<file path="src/rtl/seq_playback_ctrl.sv">
// seq_playback_ctrl: plays pattern-ROM address ranges described by tag-list
// entries, stepping through entries on push-button requests.
// Ports: clk_1KHz/reset (sync, active-high); pb_seq_up/pb_seq_dn requests;
//   tag_addr/tag_data tag-list RAM (1-cycle registered read);
//   rom_addr/rom_en playback address; cur_seq, seq_changed, seq_wrap status.
// Option: define SEQ_PB_EDGE_EN to treat the buttons as levels and act on
//   rising edges only; otherwise each high cycle in PLAY is a request.
module seq_playback_ctrl #(
    parameter int START_DELAY = 32,
    parameter int TAG_AW      = 6,
    parameter int ROM_AW      = 10
) (
    input  logic              clk_1KHz,
    input  logic              reset,
    input  logic              pb_seq_up,
    input  logic              pb_seq_dn,
    output logic [TAG_AW-1:0] tag_addr,
    input  logic [27:0]       tag_data,
    output logic [ROM_AW-1:0] rom_addr,
    output logic              rom_en,
    output logic [6:0]        cur_seq,
    output logic              seq_changed,
    output logic              seq_wrap
);

    typedef enum logic [1:0] {S_IDLE, S_FETCH, S_WAIT, S_PLAY} state_t;

    localparam int CW = (START_DELAY > 1) ? $clog2(START_DELAY) : 1;
    localparam logic [CW-1:0] CNT_LAST = CW'(START_DELAY - 1);

    state_t state_q, state_d;

    logic [CW-1:0]     cnt_q, cnt_d;
    logic [TAG_AW-1:0] idx_q, idx_d;
    logic [TAG_AW-1:0] last_idx_q, last_idx_d;
    logic [ROM_AW-1:0] start_q, start_d;
    logic [ROM_AW-1:0] end_q, end_d;
    logic [ROM_AW-1:0] addr_q, addr_d;
    logic [6:0]        seq_q, seq_d;
    logic              last_q, last_d;
    logic              en_q, en_d;
    logic              chg_q, chg_d;
    logic              wrap_q, wrap_d;

    logic              req_up, req_dn, req;

    logic [6:0]        t_seq;
    logic [ROM_AW-1:0] t_start, t_end;
    logic              t_last;

    assign t_seq   = tag_data[27:21];
    assign t_start = tag_data[2*ROM_AW:ROM_AW+1];
    assign t_end   = tag_data[ROM_AW:1];
    assign t_last  = tag_data[0];

`ifdef SEQ_PB_EDGE_EN
    logic up_prev_q, dn_prev_q;

    always_ff @(posedge clk_1KHz) begin
        if (reset) begin
            up_prev_q <= 1'b0;
            dn_prev_q <= 1'b0;
        end else begin
            up_prev_q <= pb_seq_up;
            dn_prev_q <= pb_seq_dn;
        end
    end

    assign req_up = pb_seq_up & ~up_prev_q;
    assign req_dn = pb_seq_dn & ~dn_prev_q;
`else
    assign req_up = pb_seq_up;
    assign req_dn = pb_seq_dn;
`endif

    // Simultaneous up and down cancel out; only PLAY listens.
    assign req = (state_q == S_PLAY) && (req_up ^ req_dn);

    always_ff @(posedge clk_1KHz) begin
        if (reset) state_q <= S_IDLE;
        else       state_q <= state_d;
    end

    always_comb begin
        state_d = state_q;
        unique case (state_q)
            S_IDLE:  if (cnt_q == CNT_LAST) state_d = S_FETCH;
            S_FETCH: state_d = S_WAIT;
            S_WAIT:  state_d = S_PLAY;
            S_PLAY:  if (req) state_d = S_FETCH;
            default: state_d = S_IDLE;
        endcase
    end

    always_comb begin
        cnt_d      = cnt_q;
        idx_d      = idx_q;
        last_idx_d = last_idx_q;
        start_d    = start_q;
        end_d      = end_q;
        addr_d     = addr_q;
        seq_d      = seq_q;
        last_d     = last_q;
        en_d       = en_q;
        chg_d      = 1'b0;
        wrap_d     = 1'b0;
        unique case (state_q)
            S_IDLE: cnt_d = cnt_q + 1'b1;
            S_FETCH: ;
            S_WAIT: begin
                start_d = t_start;
                end_d   = t_end;
                last_d  = t_last;
                seq_d   = t_seq;
                addr_d  = t_start;
                en_d    = 1'b1;
                chg_d   = 1'b1;
                if (t_last) last_idx_d = idx_q;
            end
            S_PLAY: begin
                if (req) begin
                    en_d = 1'b0;
                    if (req_up)
                        idx_d = last_q ? '0 : idx_q + 1'b1;
                    else
                        idx_d = (idx_q == '0) ? last_idx_q : idx_q - 1'b1;
                end else if (end_q < start_q) begin
                    // Inverted range: park on start, never wrap.
                    addr_d = start_q;
                end else if (addr_q == end_q) begin
                    addr_d = start_q;
                    wrap_d = 1'b1;
                end else begin
                    addr_d = addr_q + 1'b1;
                end
            end
            default: ;
        endcase
    end

    always_ff @(posedge clk_1KHz) begin
        if (reset) begin
            cnt_q      <= '0;
            idx_q      <= '0;
            last_idx_q <= '0;
            start_q    <= '0;
            end_q      <= '0;
            addr_q     <= '0;
            seq_q      <= '0;
            last_q     <= 1'b0;
            en_q       <= 1'b0;
            chg_q      <= 1'b0;
            wrap_q     <= 1'b0;
        end else begin
            cnt_q      <= cnt_d;
            idx_q      <= idx_d;
            last_idx_q <= last_idx_d;
            start_q    <= start_d;
            end_q      <= end_d;
            addr_q     <= addr_d;
            seq_q      <= seq_d;
            last_q     <= last_d;
            en_q       <= en_d;
            chg_q      <= chg_d;
            wrap_q     <= wrap_d;
        end
    end

    assign tag_addr    = idx_q;
    assign rom_addr    = addr_q;
    assign rom_en      = en_q;
    assign cur_seq     = seq_q;
    assign seq_changed = chg_q;
    assign seq_wrap    = wrap_q;

endmodule

</file>
<file path="config.mk">
export PLATFORM = ihp-sg13g2
export DESIGN_NAME = seq_playback_ctrl
export DESIGN_NICKNAME = d
export VERILOG_FILES = /design/src/rtl/seq_playback_ctrl.sv
export SDC_FILE = /design/constraint.sdc
export NUM_CORES = 1
export LEC_CHECK = 0
export ABC_AREA = 0
export ABC_CLOCK_PERIOD_IN_PS = 1300
export BUFFER_PORTS_ARGS = -buffer_cell sg13g2_buf_2
export CAP_MARGIN = 10
export CORE_ASPECT_RATIO = 0.7
export CORE_MARGIN = 20
export CORE_UTILIZATION = 57
export DETAILED_ROUTE_END_ITERATION = 12
export GPL_TIMING_DRIVEN = 0
export PLACE_DENSITY = 0.83
export SLEW_MARGIN = 20
export SYNTH_ARGS = -nofsm -noshare
export SYNTH_HDL_FRONTEND = slang
export SYNTH_SLANG_ARGS = --single-unit
</file>
<file path="constraint.sdc">
create_clock -name clk_1KHz -period 1.3 [get_ports clk_1KHz]
set_input_delay 0.26 -clock clk_1KHz [delete_from_list [all_inputs] [get_ports clk_1KHz]]
set_output_delay 0.26 -clock clk_1KHz [all_outputs]
set_load 0.005 [all_outputs]
</file>
Word-level counts from Yosys, hierarchy flattened
Cells that the tools add are included.

Flip-flop bits (word level): 60. Input port bits: 32. Output and inout bits: 26. Logic and storage cells: 51.

Add/subtract/negate cells: 4. $lt $le $gt $ge: 1. Eq/ne operators: 8. Multiplexer cells: 14. Bitwise operators: 2. Reduce and logical (&&, ||, !) cells: 10.

Operators by type and width (number): $mux 10 (3); $pmux 10 s2 (1); $mux 6 (3); $add 10x1->10 const B (1); $eq 10x10->1 (1); $lt 10x10->1 (1); $reduce_and 2->1 (5); $pmux 2 s4 (1); $add 6x1->6 const B (1); $logic_not 6->1 (1); $ne 2x2->1 const B (3); $sub 6x1->6 const B (1); $add 5x1->5 const B (1); $eq 5x5->1 const B (1); $eq 2x2->1 const B (2); $mux 2 (2); $reduce_or 4->1 (1); $mux 1 (3); $eq 2x1->1 const B (1); $logic_not 2->1 (1); $pmux 1 s2 (1); $reduce_bool 2->1 (1); $logic_and 1x1->1 (1); $not 1->1 (1); $xor 1x1->1 (1).

Depth between registers and ports, before layout
Gate-level depths: netlist of run 1.

Depth after elaboration: 5. Depth in mapped cells: 8. Depth with buffers taken out: 7.

Least setup slack after synthesis of run 1
No wires, ideal clock.

Kind: reg-to-reg. Start point: reg addr_q[0] (netlist: rom_addr[0]). End point: reg addr_q[3] (netlist: rom_addr[3]). Library setup time: 0.127 ns. Arrival: 1.077 ns. Required time: 1.173 ns. Slack: 0.096 ns. Stages on the path, launching flop included: 8. Buffers on the path: 0. Clock period less this slack: 1.204 ns. Path through: dfrbpq_1 > xnor2_1 > nand4_1 > nor4_2 > or2_2 > nor2_2 > a21o_1 > o21ai_1.

Cells in the longest elaborated chain, start to end: 5.

Ends and longest elaborated chain: start, declared (RTL line 38) `logic [ROM_AW-1:0] addr_q, addr_d;`; start signal, assigned (RTL line 160) `addr_q <= addr_d;`; $add 10x1->10 or $eq 10x10->1 (tied branches) (RTL line 134, 130); $mux 10 * (RTL line 130) `end else if (addr_q == end_q) begin`; $mux 10 * (RTL line 127) `end else if (end_q < start_q) begin`; $mux 10 * (RTL line 121) `if (req) begin`; $pmux 10 s2 * (RTL line 107) `unique case (state_q)`.

Mark *: on every way between the ends. The rest lies on a longest branch, timed or not. The select of a mux whose other input is x is not followed. A chain may end at the register's enable or synchronous reset.

Final worst setup path of run 1
Start point: reg end_q[6]. End point: reg addr_q[8] (netlist: rom_addr[8]).

Cells in the longest elaborated chain, start to end: 5.

Ends and longest elaborated chain: start, declared (RTL line 37) `logic [ROM_AW-1:0] end_q, end_d;`; start signal, assigned (RTL line 159) `end_q <= end_d;`; branches (longest 2 deep; another with $lt 10x10->1); $mux 10 * (RTL line 127); $mux 10 * (RTL line 121); $pmux 10 s2 * (RTL line 107).

Every way passes the cells marked *. The select of a mux whose other input is x is not followed.

==> results.ini, run 1 <==
[critical_path]
crit_path_max_fanout=8
cp_slowest_cell=dfrbpq_2
path_delay_family=buffers and inverters
regToRegSetupSlack_ns=-0.09
start_kind=flop
timing.rr.start=end_q[6]
max_stage_delay_ns=0.19
reg2reg_depth=11
crit_path_end_kind=flop
cp_num_cells=11
crit_chain=nand2b_1, buf_2, nand4_1, nand3_1, a221oi_1, buf_4, buf_8, nor2_2, buf_8, o21ai_1, a221oi_1
arrival_ns=1.58
worstSetupPathType=reg -> reg
cp_num_buf_inv=4
crit_required_ns=1.49
startpoint=end_q[6]

[power_and_ir_drop]
powerDensity_nw_per_um2=515
p_leak_uw=0.190
pwr-share-clk_pct=36.0
swShare_pct=15.3
intPower_uw=3490
vdd_drop_max_mv=7.86
p_switching_uw=632
p_comb_share_pct=2.9
pwr-share-seq_pct=61.1

[layout]
n_antenna_cell=0
layout.nets=629
final_layout_size_suffix_gt1_share_pct=19.5
layout_common_cells=nand2_1, buf_2, tiehi
layout_commonest_cell=nand2_1
area_growth_pct=29.9
final_core_util_pct=77.7

[clock_tree]
htreeDepth=4
cts_tree=done
cts-root-buf=buf_4
clk_pin_slew_ns=0.04
hold_buffers=0
clock_latency_ns=0.33
clockBufferDepth=2
numCtsBuffers=17
numClockSinks=60

[route]
firstDrtPassIters=4
routed_wire_length_per_instance_um=24.7
wl_metal3_mm=6.43
vias=3510
antenna_left=0
drc=0
wl_metal2_mm=7.25
wl_metal4_mm=1.01
drt_wl_total_mm=14.8
drt_iter0_drc=219
via_per_inst=5.86

[sta]
min_period_ns=1.39
hold_viol_final=0
setup_viol=10
fmax_mhz=721
rsz0062_at_grt=yes
post-route-period-util_pct=107
finalMaxSlewViolations=0
skew_ns=0.00616
worst_slew_pin_slew_ns=0.314
fin_ws_ns=-0.0877
finalSetupTns_ns=-0.507
slew_headroom_pct=87.5
drv_fanout=1

[die]
dieArea_um2=20900
io_pins=58
core-area_um2=10300
num_rows=22
die_h_um=127
tap_cells=0
initial_core_util_pct=59.8
fp.dieW_um=164

[placed_design]
place_hpwl_mm=10.9
io_buffer_count=57
place.gp.congestion=0.523

[min_path]
whs_path_depth=3
min-delay-start=tag_data[8]
hold_path.class=in -> reg

[global_route]
grt_pass1_wl_mm=22.1
grt_max_degree=17
grt_pass1_vias=3409
grt_overflow=0
antenna_found_initial=0
grt_util_all_layers_pct=9.47

[logic_synthesis]
syn_inst=411
yosys.cell_types.count=31
syn_area_um2=6160
yosysSeqAreaShare_pct=47.7
yosysWarnings=1
ys_ff_latch=60
avgSynthCellArea_um2=15.0

[run]
cap_violations=0

[status]
failed_checks=fanout limit, setup timing
status=finished with violations

flip-flops by register name, indices dropped and copies added, names as in the netlist, 2 cells and up:
signal	count
start_q	10
cnt_q	5
last_idx_q	6
cur_seq	7
tag_addr	6
rom_addr	10
state_q	2
end_q	10
repair_timing:
item,in CTS,in global routing
hold endpoints to repair,0,0
cloned,0,0
gates resized for setup,26,12
setup buffers,24,6
pin swaps,13,9
setup endpoints to repair,40,39
cell type report:
cell class | count | area, um2
Sequential cell | 60 | 2960
Multi-Input combinational cell | 310 | 2960
Tie cell | 60 | 435
Buffer | 18 | 140
Timing Repair Buffer | 109 | 965
Inverter | 21 | 114
Clock buffer | 17 | 392
Fill cell | 452 | 2300
Clock inverter | 4 | 21.8
power by group through the flow:
stage          combinational [uW]  clock (uW)  sequential, uW
6_report                      121        1480            2510
3_3_place_gp                  107           0            2540
3_5_place_dp                  113           0            2540
5_1_grt                       133        1570            2510
2_1_floorplan                54.7           0            2540
4_1_cts                       115        1490            2510
worst reg2reg max path, stage by stage, from the launching register on:
cell and delay (ns):
dfrbpq_2 0.19, nand2b_1 0.11, buf_2 0.10, nand4_1 0.04, nand3_1 0.09, a221oi_1 0.16, buf_4 0.16, buf_8 0.08
nor2_2 0.04, buf_8 0.08, o21ai_1 0.11, a221oi_1 0.10
path summary, 6_finish.rpt:
| path | endpoint |
|---|---|
| max reg2reg | rom_addr[8] |
| min | end_q[7] |
| max | rom_addr[8] |
| min reg2reg | cur_seq[4] |
metal layers:
metal	share of wire (%)	global-route usage, %	up-vias
Metal1	-	-	1774
Metal2	49	23.2	1540
Metal3	44	15.0	188
Metal4	6.8	0.732	8
Metal5	0.53	0	-
cell usage after synthesis:
cell | instances | area [um2]
nand2_1 | 77 | 559
dfrbpq_1 | 60 | 2940
a21oi_1 | 51 | 463
o21ai_1 | 43 | 390
nor2_1 | 25 | 181
inv_1 | 21 | 114
xnor2_1 | 18 | 261
buf_1 | 16 | 116
nand3_1 | 14 | 127
nand2b_1 | 13 | 118
a221oi_1 | 10 | 145
nand3b_1 | 8 | 102
nor2b_1 | 7 | 63.5
nor3_1 | 6 | 54.4
xor2_1 | 6 | 87.1
and4_1 | 5 | 72.6
nand4_1 | 5 | 54.4
a22oi_1 | 4 | 43.4
a21o_1 | 3 | 38.1
and2_1 | 3 | 27.2
nor3_2 | 3 | 49.0
or2_1 | 3 | 27.2
buf_4 | 2 | 29.0
buf_2 | 1 | 9.07
nand2_2 | 1 | 10.9
nor2_2 | 1 | 10.9
nor4_1 | 1 | 10.9
nor4_2 | 1 | 21.8
or2_2 | 1 | 10.9
or4_1 | 1 | 14.5
tiehi | 1 | 7.26
cells by family (layout without fill, tap and decap cells):
family	count (synthesis)	count (layout)	share of synthesized area [%]
compound gates	111	111	17.5
xor+xnor	24	24	5.66
buf+inv	40	169	4.36
flops	60	60	47.7
other cells	1	60	0.118
simple gates	175	175	24.6
metrics by stage:
| step | hold WS (ns) | cells | total power (uW) | instance area [um2] | setup WS, ns |
|---|---|---|---|---|---|
| final | 0.0995 | 599 | 4120 | 8000 | -0.0877 |
| after CTS | 0.0865 | 594 | 4120 | 7930 | -0.0436 |
| after global placement | 0.286 | 527 | 2640 | 7100 | -0.0981 |
| after detailed placement | 0.292 | 549 | 2650 | 7260 | -0.306 |
| after floorplan | 0.276 | 470 | 2590 | 6590 | 0.0964 |
| after global routing | 0.0792 | 599 | 4220 | 8000 | -0.163 |
Power figures use the tool's default switching activity.
==> run 2: changes to the inputs <==
- RECOVER_POWER: not set -> 25
==> run 2 against run 1 <==
  * Non-clock buffer count did not move
  * Total power barely moved
  * Routed wire length barely moved
  * The flow still finishes with violations (fanout limit, setup timing)
  * Clock skew barely moved
  * Worst setup slack improved by 0.0013 ns
  * Utilization fell by 0.26 points
  * First-iteration DRC count rose by 7.8%
  * Worst hold slack got worse by 0.00099 ns
  * Register-to-register slack barely moved
  * Critical path depth did not move
  * Global-route usage did not move
  * Largest power group unchanged
  * Flip-flop and latch count did not move
==> results.ini, run 2 (synthesized netlist as in run 1, its figures left out) <==
[layout]
finalNonFillerCells=599
final_core_util_pct=77.4
layout_common_cells=nand2_1, buf_1, tiehi
n_antenna_cell=0
area_growth_pct=29.4
layout_commonest_cell=nand2_1
layout.nets=629
final_layout_size_suffix_gt1_share_pct=17.0

[critical_path]
crit_path_max_fanout=8
arrival_ns=1.58
crit_chain=nand2b_1, buf_2, nand4_1, nand3_1, a221oi_1, buf_4, buf_8, nor2_2, buf_8, o21ai_1, a221oi_1
crit_path_end_kind=flop
cp_slowest_cell=dfrbpq_2
start_kind=flop
max_stage_delay_ns=0.19
worstSetupPathType=reg -> reg
crit_required_ns=1.49

[placed_design]
place_hpwl_mm=10.9
place.gp.congestion=0.523
io_buffer_count=57
place_inst=549

[route]
vias=3496
antenna_left=0
drt_wl_total_mm=14.8
routed_wire_length_per_instance_um=24.7
via_per_inst=5.84
firstDrtPassIters=4
drc=0
drt_iter0_drc=236

[die]
die_h_um=127
fp.dieW_um=164
num_rows=22
initial_core_util_pct=59.8
tap_cells=0
dieArea_um2=20900
io_pins=58
core-area_um2=10300

[clock_tree]
hold_buffers=0
htreeDepth=4
cts-root-buf=buf_4
cts_tree=done
clock_latency_ns=0.33
numClockSinks=60
clk_pin_slew_ns=0.04
numCtsBuffers=17
clockBufferDepth=2

[sta]
slew_headroom_pct=86.9
hold_viol_final=0
min_period_ns=1.39
whs_ns=0.0986
drv_fanout=1
skew_ns=0.00567
setup_viol=10
finalMaxSlewViolations=0
post-route-period-util_pct=107
worst_slew_pin_slew_ns=0.329
fmax_mhz=721
fin_ws_ns=-0.0865
rsz0062_at_grt=yes

[global_route]
grt_util_all_layers_pct=9.47
grt_pass1_wl_mm=22.1
grt_pass1_vias=3409
grt_overflow=0
grt_max_degree=17
antenna_found_initial=0

[power_and_ir_drop]
powerDensity_nw_per_um2=516
vdd_drop_max_mv=7.86
p_leak_uw=0.189

[min_path]
hold_path.class=in -> reg

[run]
cap_violations=0

[status]
failed_checks=fanout limit, setup timing
status=finished with violations

==> run 2: what timing repair did <==
action                     4_1_cts  5_1_grt
setup buffers                   24        6
resized for setup               26       12
pin swaps                       13        9
setup endpoints to repair       40       39
==> run 2: area by class of cell <==
| class | count | area [um2] |
|---|---|---|
| clock inverter | 4 | 21.8 |
| clock buffer | 17 | 392 |
| inverter | 21 | 114 |
| buffer | 18 | 140 |
| tie | 60 | 435 |
| multi-input combinational | 310 | 2960 |
| fill | 462 | 2330 |
| timing repair buffer | 109 | 940 |
| sequential | 60 | 2960 |
==> run 2: worst max-delay path: cells and delay by family (launching register included) <==
kind | cells | cell delay (ns)
AO/OA/AOI/OAI | 3 | 0.36
buffers and inverters | 4 | 0.42
flip-flops | 1 | 0.19
AND/OR/NAND/NOR | 4 | 0.28
==> run 2: routing by layer <==
metal,part of all wire (%),track usage (%),vias up,wire length (um)
Metal4,6.3,0.732,8,926
Metal5,0.35,0,-,51
Metal1,-,-,1775,-
Metal2,49,23.2,1534,7290
Metal3,44,15.0,179,6510
==> run 2: path summary, 6_finish.rpt <==
check           endpoint         from  cells past startpoint  slack, ns
max          rom_addr[8]     end_q[6]                     11      -0.09
min             end_q[7]  tag_data[8]                      3        0.1
max reg2reg  rom_addr[8]     end_q[6]                     11      -0.09
min reg2reg   cur_seq[4]   cur_seq[4]                      2       0.30
==> run 2: metrics by stage <==
step	TNS, ns	total power [uW]	area, um2	setup WS (ns)
6_report	-0.488	4120	7970	-0.0865
3_5_place_dp	-4.97	2650	7260	-0.306
2_1_floorplan	0	2590	6590	0.0964
4_1_cts	-0.105	4120	7930	-0.0436
3_3_place_gp	-0.613	2640	7100	-0.0981
5_1_grt	-1.75	4220	7970	-0.163
==> run 2: power breakdown <==
group / total (uW) / switching, uW / internal [uW]
Combinational: 121 / 78.9 / 42.4
Clock: 1480 / 547 / 935
Sequential: 2510 / 5.38 / 2510
==> run 3: changes to the inputs <==
- ABC_CLOCK_PERIOD_IN_PS: 1300 -> 1700
- CORE_UTILIZATION: 57 -> 45
- PLACE_DENSITY: 0.83 -> 0.68
- SLEW_MARGIN: 20 -> not set
- clock period: 1.3 -> 1.7 ns (I/O delays scaled with it)
==> run 3 against run 2 <==
  * The flow finishes with violations (fanout limit)
  * Flip-flop and latch count did not move
  * Global-route usage shrank 1.6 points
  * Routed wire length is 3.2% lower
  * First-iteration DRC count is 27% lower
  * Cell count fell by 4.5%
  * Total power shrank 3.5%
  * Worst hold slack improved by 0.12 ns
  * Register-to-register slack better by 0.21 ns
  * Cell area is 0.57% higher
  * Clock power increased by 32%
  * Worst setup slack better by 0.21 ns
  * Count of clock-buffer cells in the layout unchanged
==> results.ini, run 3 (synthesized netlist as in run 1, its figures left out) <==
[run]
cap_violations=0

[sta]
fmax_mhz=635
finalSetupTns_ns=0
post-route-period-util_pct=92.6
min_period_ns=1.57
worst_slew_pin_slew_ns=0.319
setup_viol=0
finalMaxSlewViolations=0
fin_ws_ns=0.125
drv_fanout=1
slew_headroom_pct=87.3
hold_viol_final=0
rsz0062_at_grt=no
skew_ns=0.0121

[route]
drt_wl_total_mm=14.3
routed_wire_length_per_instance_um=25.0
wl_metal4_um=512
wl_metal2_mm=6.93
drc=0
vias=3355
wl_metal3_mm=6.86
firstDrtPassIters=4
via_per_inst=5.87
drt_iter0_drc=172
antenna_left=0

[die]
initial_core_util_pct=46.8
die_h_um=138
core-area_um2=13200
tap_cells=0
dieArea_um2=24800
io_pins=58
fp.dieW_um=180
num_rows=25

[clock_tree]
cts_tree=done
clockBufferDepth=2
numCtsBuffers=17
clk_pin_slew_ns=0.03
numClockSinks=60
clock_latency_ns=0.29
cts-root-buf=buf_8
htreeDepth=4

[critical_path]
regToRegSetupSlack_ns=0.13
crit_path_end_kind=flop
timing.rr.end=rom_addr[5]
crit_required_ns=1.83
arrival_ns=1.71
timing.rr.start=end_q[6]
start_kind=flop
crit_path_max_fanout=8
worstSetupPathType=reg -> reg
reg2reg_depth=10

[layout]
num-fill-cells=739
n_antenna_cell=0
layout.nets=602
area_growth_pct=30.2
finalNonFillerCells=572
final_core_util_pct=60.9
layout_commonest_cell=nand2_1
final_layout_size_suffix_gt1_share_pct=11.5
layout_common_cells=nand2_1, dfrbpq_1, tiehi

[placed_design]
place_inst=549
dpl_worst_slack_ns=0.0699
place_hpwl_mm=11.4
place.gp.congestion=0.514
io_buffer_count=57

[global_route]
grt_max_degree=17
grt_util_all_layers_pct=7.91
grt_overflow=0
grt_pass1_wl_mm=22.1
grt_pass1_vias=3362
antenna_found_initial=0

[min_path]
min_to=cur_seq[1]
whs_path_depth=3
min-delay-start=tag_data[22]
hold_path.class=in -> reg

[power_and_ir_drop]
powerDensity_nw_per_um2=496
vdd_drop_max_mv=12.9
p_leak_uw=0.358

[status]
failed_checks=fanout limit
status=finished with violations

==> run 3: repair_timing <==
item / CTS / global route
hold buffers: 0 / 0
gates resized for setup: 0 / 1
setup buffers: 0 / 2
setup endpoints to repair: 0 / 5
==> run 3: layer usage <==
metal	global-route usage, %	up-vias	share of wire [%]
Metal3	14.0	106	48
Metal1	-	1710	-
Metal2	18.0	1539	48
Metal5	0	-	0
Metal4	0	0	3.6
==> run 3: worst max path at each step <==
| stage | from | to | slack, ns | cells after the start |
|---|---|---|---|---|
| 2_1_floorplan | rom_addr[0] | rom_addr[3] | 0.50 | 7 |
| 3_3_place_gp | rom_addr[0] | rom_addr[8] | 0.26 | 7 |
| 3_5_place_dp | rom_addr[0] | rom_addr[8] | 0.07 | 8 |
| 5_1_grt | end_q[9] | rom_addr[8] | 0.03 | 10 |
| 6_report | end_q[6] | rom_addr[5] | 0.13 | 10 |
| 4_1_cts | rom_addr[0] | rom_addr[8] | 0.07 | 8 |
==> run 3: worst max-delay path: stages (launching register included) <==
cell	delay (ns)
dfrbpq_1	0.23
nand2b_1	0.12
nand3_1	0.09
a221oi_1	0.10
a221oi_1	0.13
buf_4	0.11
buf_1	0.13
nor2_2	0.11
buf_2	0.15
o21ai_1	0.08
a221oi_1	0.17
==> run 3: final cells by class <==
| class | count | area, um2 | area share (%) |
|---|---|---|---|
| clock buffer | 17 | 749 | 9.35 |
| timing repair buffer | 81 | 659 | 8.22 |
| inverter | 21 | 114 | 1.43 |
| buffer | 19 | 154 | 1.92 |
| clock inverter | 4 | 21.8 | 0.272 |
| sequential | 60 | 2940 | 36.7 |
| multi-input combinational | 310 | 2940 | 36.7 |
| tie | 60 | 435 | 5.43 |
==> run 3: stage by stage <==
step	area (um2)	power (uW)	hold WS, ns
floorplan	6590	1980	0.276
global placement	7100	2020	0.285
detailed placement	7260	2030	0.293
CTS	8030	3990	0.210
global route	8020	4070	0.181
finish	8020	3970	0.218
==> run 3: report_power, final <==
part / internal, uW / switching (uW) / total [uW]
clock network: 1410 / 546 / 1960
logic: 32.2 / 58.8 / 91.0
registers: 1920 / 4.04 / 1920
